===== config.mk =====
export PLATFORM = ihp-sg13g2
export DESIGN_NAME = im_boot_ctrl
export DESIGN_NICKNAME = d
export VERILOG_FILES = /design/src/rtl/im_boot_ctrl.sv
export SDC_FILE = /design/constraint.sdc
export NUM_CORES = 1
export LEC_CHECK = 0
export BUFFER_PORTS_ARGS = -buffer_cell sg13g2_buf_2
export CORE_MARGIN = 35
export CORE_UTILIZATION = 40
export DETAILED_ROUTE_END_ITERATION = 8
export HOLD_SLACK_MARGIN = 0.12
export PLACE_DENSITY = 0.65
export SETUP_SLACK_MARGIN = 0.2
export SLEW_MARGIN = 30
export SYNTH_ARGS = -nofsm -noshare
export SYNTH_HDL_FRONTEND = slang
export SYNTH_SLANG_ARGS = --single-unit

===== constraint.sdc =====
create_clock -name clk -period 2.06 [get_ports clk]
set_input_delay 0.103 -clock clk [delete_from_list [all_inputs] [get_ports clk]]
set_output_delay 0.103 -clock clk [all_outputs]
set_load 0.03 [all_outputs]

===== src/rtl/im_boot_ctrl.sv =====
// Boot-time loader: streams a host program image into instruction memory while
// holding the core in reset, then releases it. Tracks word count, XOR checksum
// and a truncation flag for host-side verification.
module im_boot_ctrl #(
  parameter int NMEM = 128,
  parameter int AW   = 7
) (
  input  logic          clk,
  input  logic          reset,
  input  logic          host_start,
  input  logic          host_valid,
  input  logic [31:0]   host_data,
  input  logic          host_last,
  output logic          host_ready,
  output logic          im_we,
  output logic [AW-1:0] im_waddr,
  output logic [31:0]   im_wdata,
  output logic          cpu_rst,
  output logic [AW:0]   load_count,
  output logic [31:0]   load_sum,
  output logic          load_err,
  output logic [1:0]    state
);

  typedef enum logic [1:0] {
    ST_IDLE  = 2'd0,
    ST_LOAD  = 2'd1,
    ST_FLUSH = 2'd2,
    ST_RUN   = 2'd3
  } state_t;

  // Count value at which the next accept fills the memory.
  localparam logic [AW:0] LAST_CNT = (AW+1)'(NMEM - 1);

  state_t          state_q, state_d;
  logic            im_we_q, im_we_d;
  logic [AW-1:0]   im_waddr_q, im_waddr_d;
  logic [31:0]     im_wdata_q, im_wdata_d;
  logic [AW:0]     load_count_q, load_count_d;
  logic [31:0]     load_sum_q, load_sum_d;
  logic            load_err_q, load_err_d;
  logic            accept;
  logic            mem_full;

  // host_start takes priority, so no word is taken in a restart cycle.
  assign host_ready = (state_q == ST_LOAD) && !host_start;
  assign accept     = host_valid && host_ready;
  assign mem_full   = (load_count_q == LAST_CNT);

  always_comb begin
    state_d      = state_q;
    im_we_d      = 1'b0;
    im_waddr_d   = im_waddr_q;
    im_wdata_d   = im_wdata_q;
    load_count_d = load_count_q;
    load_sum_d   = load_sum_q;
    load_err_d   = load_err_q;
    if (host_start) begin
      state_d      = ST_LOAD;
      load_count_d = '0;
      load_sum_d   = '0;
      load_err_d   = 1'b0;
    end else begin
      unique case (state_q)
        ST_IDLE: state_d = ST_IDLE;
        ST_LOAD: begin
          if (accept) begin
            im_we_d      = 1'b1;
            im_waddr_d   = load_count_q[AW-1:0];
            im_wdata_d   = host_data;
            load_count_d = load_count_q + 1'b1;
            load_sum_d   = load_sum_q ^ host_data;
            if (host_last || mem_full) begin
              state_d = ST_FLUSH;
            end
            if (!host_last && mem_full) begin
              load_err_d = 1'b1;
            end
          end
        end
        ST_FLUSH: state_d = ST_RUN;
        ST_RUN:   state_d = ST_RUN;
        default:  state_d = ST_IDLE;
      endcase
    end
  end

  always_ff @(posedge clk or posedge reset) begin
    if (reset) begin
      state_q      <= ST_IDLE;
      im_we_q      <= 1'b0;
      im_waddr_q   <= '0;
      im_wdata_q   <= '0;
      load_count_q <= '0;
      load_sum_q   <= '0;
      load_err_q   <= 1'b0;
    end else begin
      state_q      <= state_d;
      im_we_q      <= im_we_d;
      im_waddr_q   <= im_waddr_d;
      im_wdata_q   <= im_wdata_d;
      load_count_q <= load_count_d;
      load_sum_q   <= load_sum_d;
      load_err_q   <= load_err_d;
    end
  end

  assign im_we      = im_we_q;
  assign im_waddr   = im_waddr_q;
  assign im_wdata   = im_wdata_q;
  assign cpu_rst    = (state_q != ST_RUN);
  assign load_count = load_count_q;
  assign load_sum   = load_sum_q;
  assign load_err   = load_err_q;
  assign state      = state_q;

endmodule


==> results of run 1 <==
==> flip-flops by register name, indices dropped and copies added (netlist names) <==
name	count
im_waddr	7
im_wdata	32
im_we	1
load_count	8
load_err	1
load_sum	32
state	2
==> cell usage in the layout (no fill, tap or decap) <==
master / count
buf_1: 36
nor2b_1: 2
dlygate4sd3_1: 37
dfrbpq_1: 83
nor4_1: 1
mux2_1: 6
nor3_1: 1
xnor2_1: 1
nor2_2: 1
or3_1: 2
nor2_1: 38
nand2_1: 5
xor2_1: 36
inv_2: 1
nand2b_1: 2
o21ai_1: 37
and2_1: 3
and4_1: 1
buf_2: 123
a21oi_1: 4
nand3_1: 36
a21o_1: 1
buf_4: 1
nand4_1: 2
buf_8: 16
inv_1: 52
==> where the power goes <==
group	internal (mW)	switching [mW]
clock network	0.604	0.435
registers	2.39	0.0572
logic	0.222	0.360
total	3.21	0.852
==> metal layers <==
metal   vias to the layer above  part of all wire  GRT usage
Metal2                     1322              0.54      0.139
Metal4                        0             0.014          0
Metal3                       26              0.44     0.0885
Metal1                     1505                 -          -
Metal5                        -                 0          0
==> final timing paths <==
path / startpoint / to / slack (ns) / depth (start not counted)
max: state[0]$_DFFE_PP0P_ / load_err$_DFFE_PP0P_ / 0.50 / 6
min: im_wdata[10]$_DFFE_PP0P_ / im_wdata[10]$_DFFE_PP0P_ / 0.30 / 2
max reg2reg: state[0]$_DFFE_PP0P_ / load_err$_DFFE_PP0P_ / 0.50 / 6
min reg2reg: im_wdata[10]$_DFFE_PP0P_ / im_wdata[10]$_DFFE_PP0P_ / 0.30 / 2
max in group asynchronous: reset / state[0]$_DFFE_PP0P_ / 1.10 / 5
min in group asynchronous: reset / im_wdata[25]$_DFFE_PP0P_ / 0.41 / 3
==> cell families after synthesis <==
kind of cell	Yosys count	synth area share
AOI/OAI and AO/OA	42	0.0612
muxes	6	0.0173
xor gates and xnor gates	37	0.0855
DFF	83	0.647
and+or+nand+nor	94	0.126
buffers and inverters	57	0.0626
==> stage by stage <==
step                      setup WS, ns  std cells  hold slack (ns)  area [sq um]
after floorplan                  0.311        319            0.223          6290
after detailed placement         0.583        461            0.289          7490
after global routing             0.373        528            0.314          8550
after CTS                        0.513        528            0.302          8550
final                            0.499        528            0.301          8550
after global placement           0.660        461            0.287          7490
==> final cells by class <==
class / count / area (sq um) / area share
multi-input cells: 179 / 1830 / 0.213
inverters: 40 / 220 / 0.0257
flip-flops and latches: 83 / 4070 / 0.475
clock inverters: 13 / 70.8 / 0.00827
clock buffers: 17 / 392 / 0.0458
repair buffers: 196 / 1980 / 0.232
==> repair_timing <==
action,4_1_cts,5_1_grt
hold buffers,37,0
endpoints found under the hold margin,69,0
resized for setup,0,0
==> critical path: stages, from the launching register on <==
cell	delay, ns
dfrbpq_1	0.23
and2_1	0.18
nand2_1	0.21
buf_1	0.19
nor4_1	0.15
dlygate4sd3_1	0.41
nand2b_1	0.06
==> flow_summary.json, run 1 <==
{
  "status": "finished, violations left",
  "failed_checks": "fanout limit",
  "insertion_delay_to_the_later_sink_of_the_worst_skew_pair_ns": 0.33,
  "fp.coreArea_sq_um": 15200,
  "grt_start_max_net_pins": 17,
  "critical_path_arrival_ns": 1.78,
  "irDropWorstVdd_mv": 8.59,
  "rsz0062_at_grt": "false",
  "power.density_cell_area_nw_per_um2": 475,
  "io_buffers": 121,
  "route.layer.metal2.wl_mm": 8.66,
  "worst_slew_slack_as_a_fraction_of_its_limit": 0.900,
  "synth_sequential_area_ratio": 0.647,
  "cts_tree": "done",
  "drtAntennaViolNets": 0,
  "worst-path-max-fanout": 7,
  "cts.repair_timing.setup_buffer_count": 0,
  "die_area_sq_um": 38200,
  "setup.worst_path.class": "flop to flop",
  "synth_cell_types": 25,
  "finalCritPeriodShare": 0.758,
  "clk_transition_reported_paths_ns": 0.03,
  "cts.sinks": 83,
  "layout-area-overhead-vs-synth_pct": 36.1,
  "report.final.slew_viol_count": 0,
  "max_fanout_violation_count": 1,
  "gr-usage-all-layers": 0.0557,
  "globalRoute.totalOverflow": 0,
  "fp.dieH_um": 195,
  "drive_gt1_frac": 0.269,
  "finalClockSkew_ns": 0.00268,
  "maxClockFrequency_ghz": 0.641,
  "vias_post_dr": 2853,
  "hold_violations": 0,
  "worst_pin_slew_ns": 0.250,
  "drt_first_iter_violations": 112,
  "synth.area.top_cells": "dfrbpq_1 (65%), xor2_1 (8.3%), o21ai_1 (5.3%)",
  "floorplan.die.width_um": 195,
  "start_kind": "flop",
  "wl_metal3_mm": 7.10,
  "clk_root_buffer_cell": "buf_4",
  "start_util": 0.415,
  "grt_antenna_before_repair": 0,
  "postRouteWirelength_mm": 16.0,
  "hp-class": "flop to flop",
  "fp-row-count": 32,
  "metal4_wire_length_um": 222,
  "required_time_of_the_critical_path_ns": 2.28,
  "synthesis.yosys.warnings": 1,
  "totalPowerFinal_mw": 4.06,
  "synthTopCellsByCount": "dfrbpq_1 (83), inv_1 (39), nor2_1 (38)",
  "final_util": 0.565,
  "routedWlPerCell_um": 30.3,
  "final_period_minus_worst_setup_slack_ns": 1.56,
  "kind_of_end_point_of_the_critical_path": "flop",
  "ys.flop_type": "dfrbpq_1",
  "insertedDiodeCount": 0,
  "first_global_vias": 3181,
  "vias_per_cell": 5.40,
  "grt_pass1_wl_mm": 23.6,
  "synthDominantAreaCellType": "dfrbpq_1",
  "setup-violations-final": 0,
  "dpl.hpwl_mm": 12.5,
  "syn-cell-area_sq_um": 6290,
  "cap_viol_max_count": 0,
  "final.fill_count": 829,
  "layout.nets": 554,
  "tritoncts.num_buffers": 17,
  "synth_nets": 356,
  "setup_tns_ns": 0,
  "cts_max_path_buffers": 2,
  "boundaryPins": 122,
  "count_of_mapped_cells_out_of_synthesis": 319,
  "cts_max_level": 4,
  "remaining_drc_errors": 0,
  "synth.avg_cell_area_sq_um": 19.7,
  "first_pass_iters": 4,
  "postSynthRegisterBits": 83,
  "yosysMostFrequentCell": "dfrbpq_1",
  "synthDominantCellAreaShare": 0.647,
  "routabilityCongestion": 0.536,
  "tapCellCount": 0,
  "power.static_leakage_nw": 469
}
(Power assumes the default switching activity.)
==> run 2, diff against run 1 <==
- ABC_AREA: unset -> 1
- PLACE_DENSITY: 0.65 -> 0.64
- clock period: 2.06 -> 1.5 ns (I/O delays scaled with it)
==> run 2 against run 1 <==
Net effect:
- the flow still finishes with violations (fanout limit)
- synthesized cell count up 15%
- global-route usage about the same
- combinational power is 54% higher
- synthesized area increased by 5.5%
- critical path type is now input port to flop
- routed wire length grew 2.7%
==> flow_summary.json, run 2 <==
{
  "io_buffers": 121,
  "report.final.slew_viol_count": 0,
  "crit_chain": "dlygate4sd3_1 > buf_4 > buf_1 > buf_1 > buf_1 > buf_1 > nor3_1",
  "hold_violations": 0,
  "hp-start": "load_sum[24]$_DFFE_PP0P_",
  "comb_power_share": 0.157,
  "hp-class": "flop to flop",
  "final_period_minus_worst_setup_slack_ns": 1.21,
  "kind_of_end_point_of_the_critical_path": "flop",
  "postSynthRegisterBits": 83,
  "fp-row-count": 33,
  "insertion_delay_to_the_later_sink_of_the_worst_skew_pair_ns": 0.33,
  "worst_r2r_path_depth": 7,
  "p_sw_mw": 1.23,
  "globalRoute.totalOverflow": 0,
  "tritoncts.num_buffers": 17,
  "synth_compound_area_frac": 0.112,
  "remaining_drc_errors": 0,
  "fraction_of_synthesized_cell_area_in_xor_and_xnor_cells": 0,
  "cts.sinks": 83,
  "postRouteWirelength_mm": 16.4,
  "tapCellCount": 0,
  "synth.area.top_cells": "dfrbpq_1 (61%), o21ai_1 (5.7%), nand2_1 (5.4%)",
  "grt_pass1_wl_mm": 24.4,
  "synth.mux.area_fraction": 0.00547,
  "required_time_of_the_critical_path_ns": 1.71,
  "rsz0062_at_grt": "false",
  "cellInternalPower_mw": 4.51,
  "final.fill_count": 876,
  "crit_family": "buffers and inverters",
  "critical-path-max-stage-delay_ns": 0.37,
  "register_area_sq_um": 4070,
  "finalClockSkew_ns": 0.00736,
  "dpl.hpwl_mm": 13.0,
  "cts_max_path_buffers": 2,
  "failed_checks": "fanout limit",
  "layout-area-overhead-vs-synth_pct": 34.0,
  "setup.worst_path.class": "input port to flop",
  "finalCritPeriodShare": 0.808,
  "regToRegStartpoint": "state[1]$_DFFE_PP0P_",
  "first_pass_iters": 4,
  "synth_sequential_area_ratio": 0.613,
  "depth_of_the_worst_hold_timing_path": 2,
  "first_global_vias": 3350,
  "routedWlPerCell_um": 27.9,
  "setup-violations-final": 0,
  "synthesis.yosys.warnings": 1,
  "clkPwrFrac": 0.247,
  "status": "finished, violations left",
  "layout_common_cells": "buf_2 (125), dfrbpq_1 (82), inv_1 (54), nand2_1 (49), buf_1 (44)",
  "worst-path-max-fanout": 8,
  "cts_max_level": 4,
  "routabilityCongestion": 0.571,
  "start_util": 0.413,
  "maxClockFrequency_ghz": 0.825,
  "synthTopCellsByCount": "dfrbpq_1 (83), nand2_1 (49), inv_1 (42), o21ai_1 (42), a21oi_1 (37)",
  "setup_tns_ns": 0,
  "synth.avg_cell_area_sq_um": 18.1,
  "boundaryPins": 122,
  "cp.buffers_inverters": 6,
  "crit_path_frequent_cell": "buf_1",
  "die_area_sq_um": 39500,
  "fp.dieH_um": 199,
  "insertedDiodeCount": 0,
  "max_fanout_violation_count": 1,
  "post_synthesis_share_of_cell_area_spent_on_and_or_nand_and_nor_gates": 0.181,
  "p_sw_frac": 0.215,
  "vias_per_cell": 5.37,
  "cap_viol_max_count": 0,
  "count_of_mapped_cells_out_of_synthesis": 366,
  "clk_root_buffer_cell": "buf_4",
  "layout.nets": 615,
  "gr-usage-all-layers": 0.0559,
  "drt_first_iter_violations": 127,
  "grt_start_max_net_pins": 17,
  "share_seq_of_total_power": 0.596,
  "crit_path_top_delay_cell": "dlygate4sd3_1",
  "synth_comb_area_leader": "simple AND/OR/NAND/NOR gates",
  "crit_path_start": "host_start",
  "irDropWorstVdd_mv": 9.01,
  "critical_path_arrival_ns": 1.42,
  "synthDominantAreaCellType": "dfrbpq_1",
  "synthDominantCellAreaShare": 0.613,
  "drtAntennaViolNets": 0,
  "drive_gt1_frac": 0.263,
  "power.static_leakage_nw": 508,
  "synth_nets": 403,
  "syn-cell-area_sq_um": 6630,
  "final_util": 0.553,
  "worst_pin_slew_ns": 0.332,
  "fp.coreArea_sq_um": 16000,
  "synth_cell_types": 20,
  "cts_tree": "done",
  "ys.flop_type": "dfrbpq_1",
  "start_kind": "input port",
  "worst_slew_slack_as_a_fraction_of_its_limit": 0.868,
  "floorplan.die.width_um": 199,
  "grt_antenna_before_repair": 0,
  "power.density_cell_area_nw_per_um2": 647,
  "clk_transition_reported_paths_ns": 0.03,
  "multi_input_comb_area_sq_um": 1980,
  "yosysMostFrequentCell": "dfrbpq_1",
  "vias_post_dr": 3161,
  "layout.cells.most_common": "buf_2",
  "critical_path_cell_count": 7
}
run 2: cell count changes in the layout (fill, tap and decap cells not counted), sizes merged, moves of 2 or more:
| cell | before | now |
|---|---|---|
| nor2 | 39 | 7 |
| nor2b | 2 | 37 |
| buf | 176 | 190 |
| nand2 | 5 | 52 |
| nand3 | 36 | 9 |
| mux2 | 6 | 2 |
| a21oi | 4 | 37 |
| nor3 | 1 | 33 |
| and2 | 3 | 0 |
| xor2 | 36 | 0 |
| o21ai | 37 | 42 |
| or3 | 2 | 0 |
| inv | 53 | 55 |
run 2: routing by layer:
layer	GRT usage	vias to the layer above	routed length [um]
Metal4	0	0	186
Metal2	0.133	1435	8540
Metal1	-	1694	-
Metal5	0	-	0
Metal3	0.0939	32	7690
run 2: final cells by class:
cell class / count / area share
sequential: 83 / 0.458
timing repair buffer: 210 / 0.241
clock inverter: 13 / 0.00797
inverter: 42 / 0.0259
multi-input combinational: 224 / 0.223
clock buffer: 17 / 0.0441
run 2: cells by family (layout without fill, tap and decap cells):
group / after synthesis / in the layout
flip-flops: 83 / 83
AO/OA/AOI/OAI: 81 / 81
multiplexers: 2 / 2
AND/OR/NAND/NOR: 141 / 141
buffers and inverters: 59 / 282
run 2: worst min-delay path: stages (launching register included):
cell	delay, ns
dfrbpq_1	0.18
a21oi_1	0.05
nor3_1	0.03
run 2: power by group through the flow:
stage	clock network, mW	registers [mW]	logic [mW]
floorplan	0	3.69	0.264
global placement	0	3.45	0.844
detailed placement	0	3.45	0.850
CTS	1.47	3.42	0.917
global route	1.55	3.44	0.982
finish	1.42	3.42	0.900
run 2: worst paths after layout:
| path | end | slack, ns |
|---|---|---|
| max in group asynchronous | load_count[6]$_DFFE_PP0P_ | 0.55 |
| max reg2reg | load_sum[30]$_DFFE_PP0P_ | 0.31 |
| min | load_sum[24]$_DFFE_PP0P_ | 0.29 |
| max | load_sum[6]$_DFFE_PP0P_ | 0.29 |
| min in group asynchronous | load_sum[16]$_DFFE_PP0P_ | 0.42 |
| min reg2reg | load_sum[24]$_DFFE_PP0P_ | 0.29 |
run 2: what timing repair did:
| action | in CTS | in global routing |
|---|---|---|
| hold buffers | 37 | 0 |
| pin swaps | 0 | 1 |
| hold endpoints to repair | 73 | 0 |
| endpoints found under the setup margin | 5 | 16 |
| gates resized for setup | 0 | 4 |
| setup buffers | 2 | 0 |
run 2: metrics by stage:
stage          setup slack [ns]  area (sq um)  total power, mW  instances  hold slack, ns
3_5_place_dp              0.103          7790             4.30        520           0.264
4_1_cts                   0.253          8870             5.81        589           0.279
5_1_grt                   0.198          8880             5.97        589           0.277
2_1_floorplan             0.494          6630             3.95        366           0.186
3_3_place_gp              0.319          7780             4.29        519           0.257
6_report                  0.288          8880             5.74        589           0.294
==> run 3, diff against run 2 <==
- ABC_AREA: 1 -> 0
- PLACE_DENSITY: 0.64 -> 0.65
- clock period: 1.5 -> 1.2 ns (I/O delays scaled with it)
==> run 3 against run 2 <==
Net effect:
- the run still ends with fanout limit unresolved
- hold slack got worse by 0.065 ns
- largest power group unchanged
- critical endpoint is now load_err$_DFFE_PP0P_
- non-clock buffer count rose by 39
- routed wire length increased by 5.9%
- die area shrank 3.4%
- global-route usage up 0.15 points
==> flow_summary.json, run 3 (synthesized netlist as in run 1, its figures left out) <==
{
  "status": "finished, violations left",
  "failed_checks": "fanout limit",
  "cts_max_path_buffers": 2,
  "layout.nets": 607,
  "placed_area_sq_um": 7590,
  "irDropWorstVdd_mv": 6.72,
  "dpl.hpwl_mm": 12.7,
  "grt_start_max_net_pins": 17,
  "final.fill_count": 740,
  "max_fanout_violation_count": 1,
  "routabilityCongestion": 0.546,
  "final_util": 0.628,
  "clk_root_buffer_cell": "buf_4",
  "register_area_sq_um": 4080,
  "worst_pin_slew_ns": 0.224,
  "fp.coreArea_sq_um": 15200,
  "kind_of_end_point_of_the_critical_path": "flop",
  "gr-usage-all-layers": 0.0574,
  "grt_antenna_before_repair": 0,
  "cts.sinks": 83,
  "cap_viol_max_count": 0,
  "insertion_delay_to_the_later_sink_of_the_worst_skew_pair_ns": 0.33,
  "finalCritPeriodShare": 0.880,
  "globalRoute.totalOverflow": 0,
  "remaining_drc_errors": 0,
  "clk_transition_reported_paths_ns": 0.04,
  "layout_common_cells": "buf_2 (133), dfrbpq_1 (77), inv_1 (51), buf_1 (50), dlygate4sd3_1 (45)",
  "routedWlPerCell_um": 29.8,
  "fp-row-count": 32,
  "start_util": 0.415,
  "place_worst_setup_slack_ns": 0.104,
  "floorplan.die.width_um": 195,
  "vias_post_dr": 3112,
  "power.density_cell_area_nw_per_um2": 753,
  "first_global_vias": 3162,
  "tapCellCount": 0,
  "cts_max_level": 4,
  "depth_of_the_worst_hold_timing_path": 4,
  "grt_pass1_wl_mm": 24.2,
  "worst-path-max-fanout": 5,
  "postRouteWirelength_mm": 17.4,
  "metal4_wire_length_um": 288,
  "finish.instance_area_sq_um": 9520,
  "critical-path-max-stage-delay_ns": 0.21,
  "finalClockSkew_ns": 0.00361,
  "report.final.slew_viol_count": 0,
  "fp.dieH_um": 195,
  "required_time_of_the_critical_path_ns": 1.42,
  "multi_input_comb_area_sq_um": 1850,
  "vias_per_cell": 5.34,
  "fin_hold_ws_ns": 0.229,
  "final_period_minus_worst_setup_slack_ns": 1.06,
  "drt_first_iter_violations": 127,
  "start_kind": "flop",
  "setup.worst_path.class": "flop to flop",
  "insertedDiodeCount": 0,
  "layout.cells.most_common": "buf_2",
  "io_buffers": 121,
  "post_layout_instance_count_excluding_filler_cells": 583,
  "critical_path_arrival_ns": 1.27,
  "placed_cells": 465,
  "setup_tns_ns": 0,
  "maxClockFrequency_ghz": 0.947,
  "totalPowerFinal_mw": 7.17,
  "cts_tree": "done",
  "drtAntennaViolNets": 0,
  "crit_chain": "and4_1 > nand4_1 > buf_2 > nor4_2 > nand2b_1",
  "hold_violations": 0,
  "route.layer.metal2.wl_mm": 9.46,
  "boundaryPins": 122,
  "wl_metal3_mm": 7.64,
  "power.static_leakage_nw": 436,
  "die_area_sq_um": 38200,
  "worst_r2r_path_depth": 5,
  "tritoncts.num_buffers": 17,
  "setup_ws_ns": 0.144,
  "hp-class": "input port to flop",
  "rsz0062_at_grt": "true",
  "layout-area-overhead-vs-synth_pct": 51.4,
  "crit_path_top_delay_cell": "dfrbpq_2",
  "drive_gt1_frac": 0.321,
  "setup-violations-final": 0,
  "worst_slew_slack_as_a_fraction_of_its_limit": 0.911,
  "first_pass_iters": 4
}
[run 3: final timing paths]
path	slack, ns	to	from
setup / recovery	0.14	load_err$_DFFE_PP0P_	load_count[2]$_DFFE_PP0P_
hold / removal	0.23	load_sum[10]$_DFFE_PP0P_	host_start
setup reg to reg	0.14	load_err$_DFFE_PP0P_	load_count[2]$_DFFE_PP0P_
hold reg to reg	0.30	im_wdata[13]$_DFFE_PP0P_	im_wdata[13]$_DFFE_PP0P_
max in group asynchronous	0.37	load_sum[28]$_DFFE_PP0P_	reset
min in group asynchronous	0.39	im_wdata[18]$_DFFE_PP0P_	reset
[run 3: critical path: cells and delay by family (launching register included)]
kind / cells / cell delay, ns
buffers and inverters: 1 / 0.13
AND/OR/NAND/NOR: 4 / 0.60
flip-flops: 1 / 0.21
[run 3: layer usage]
layer / global-route usage / part of all wire / vias to the layer above
Metal1: - / - / 1609
Metal2: 0.141 / 0.54 / 1456
Metal3: 0.0936 / 0.44 / 47
Metal4: 0 / 0.017 / 0
Metal5: 0 / 0 / -
[run 3: cell type report]
type | instances | area share
clock buffer | 19 | 0.0427
clock inverter | 13 | 0.00744
inverter | 40 | 0.0236
multi-input combinational | 179 | 0.195
sequential | 83 | 0.428
timing repair buffer | 249 | 0.303
[run 3: timing repair]
item,CTS,global route
hold endpoints to repair,77,0
setup endpoints to repair,60,66
hold buffers,45,0
setup buffers,11,30
resized for setup,19,33
pin swaps,13,36
[run 3: power breakdown]
group | internal [mW] | switching [mW]
combinational | 0.513 | 0.653
sequential | 4.10 | 0.0969
clock | 1.06 | 0.749
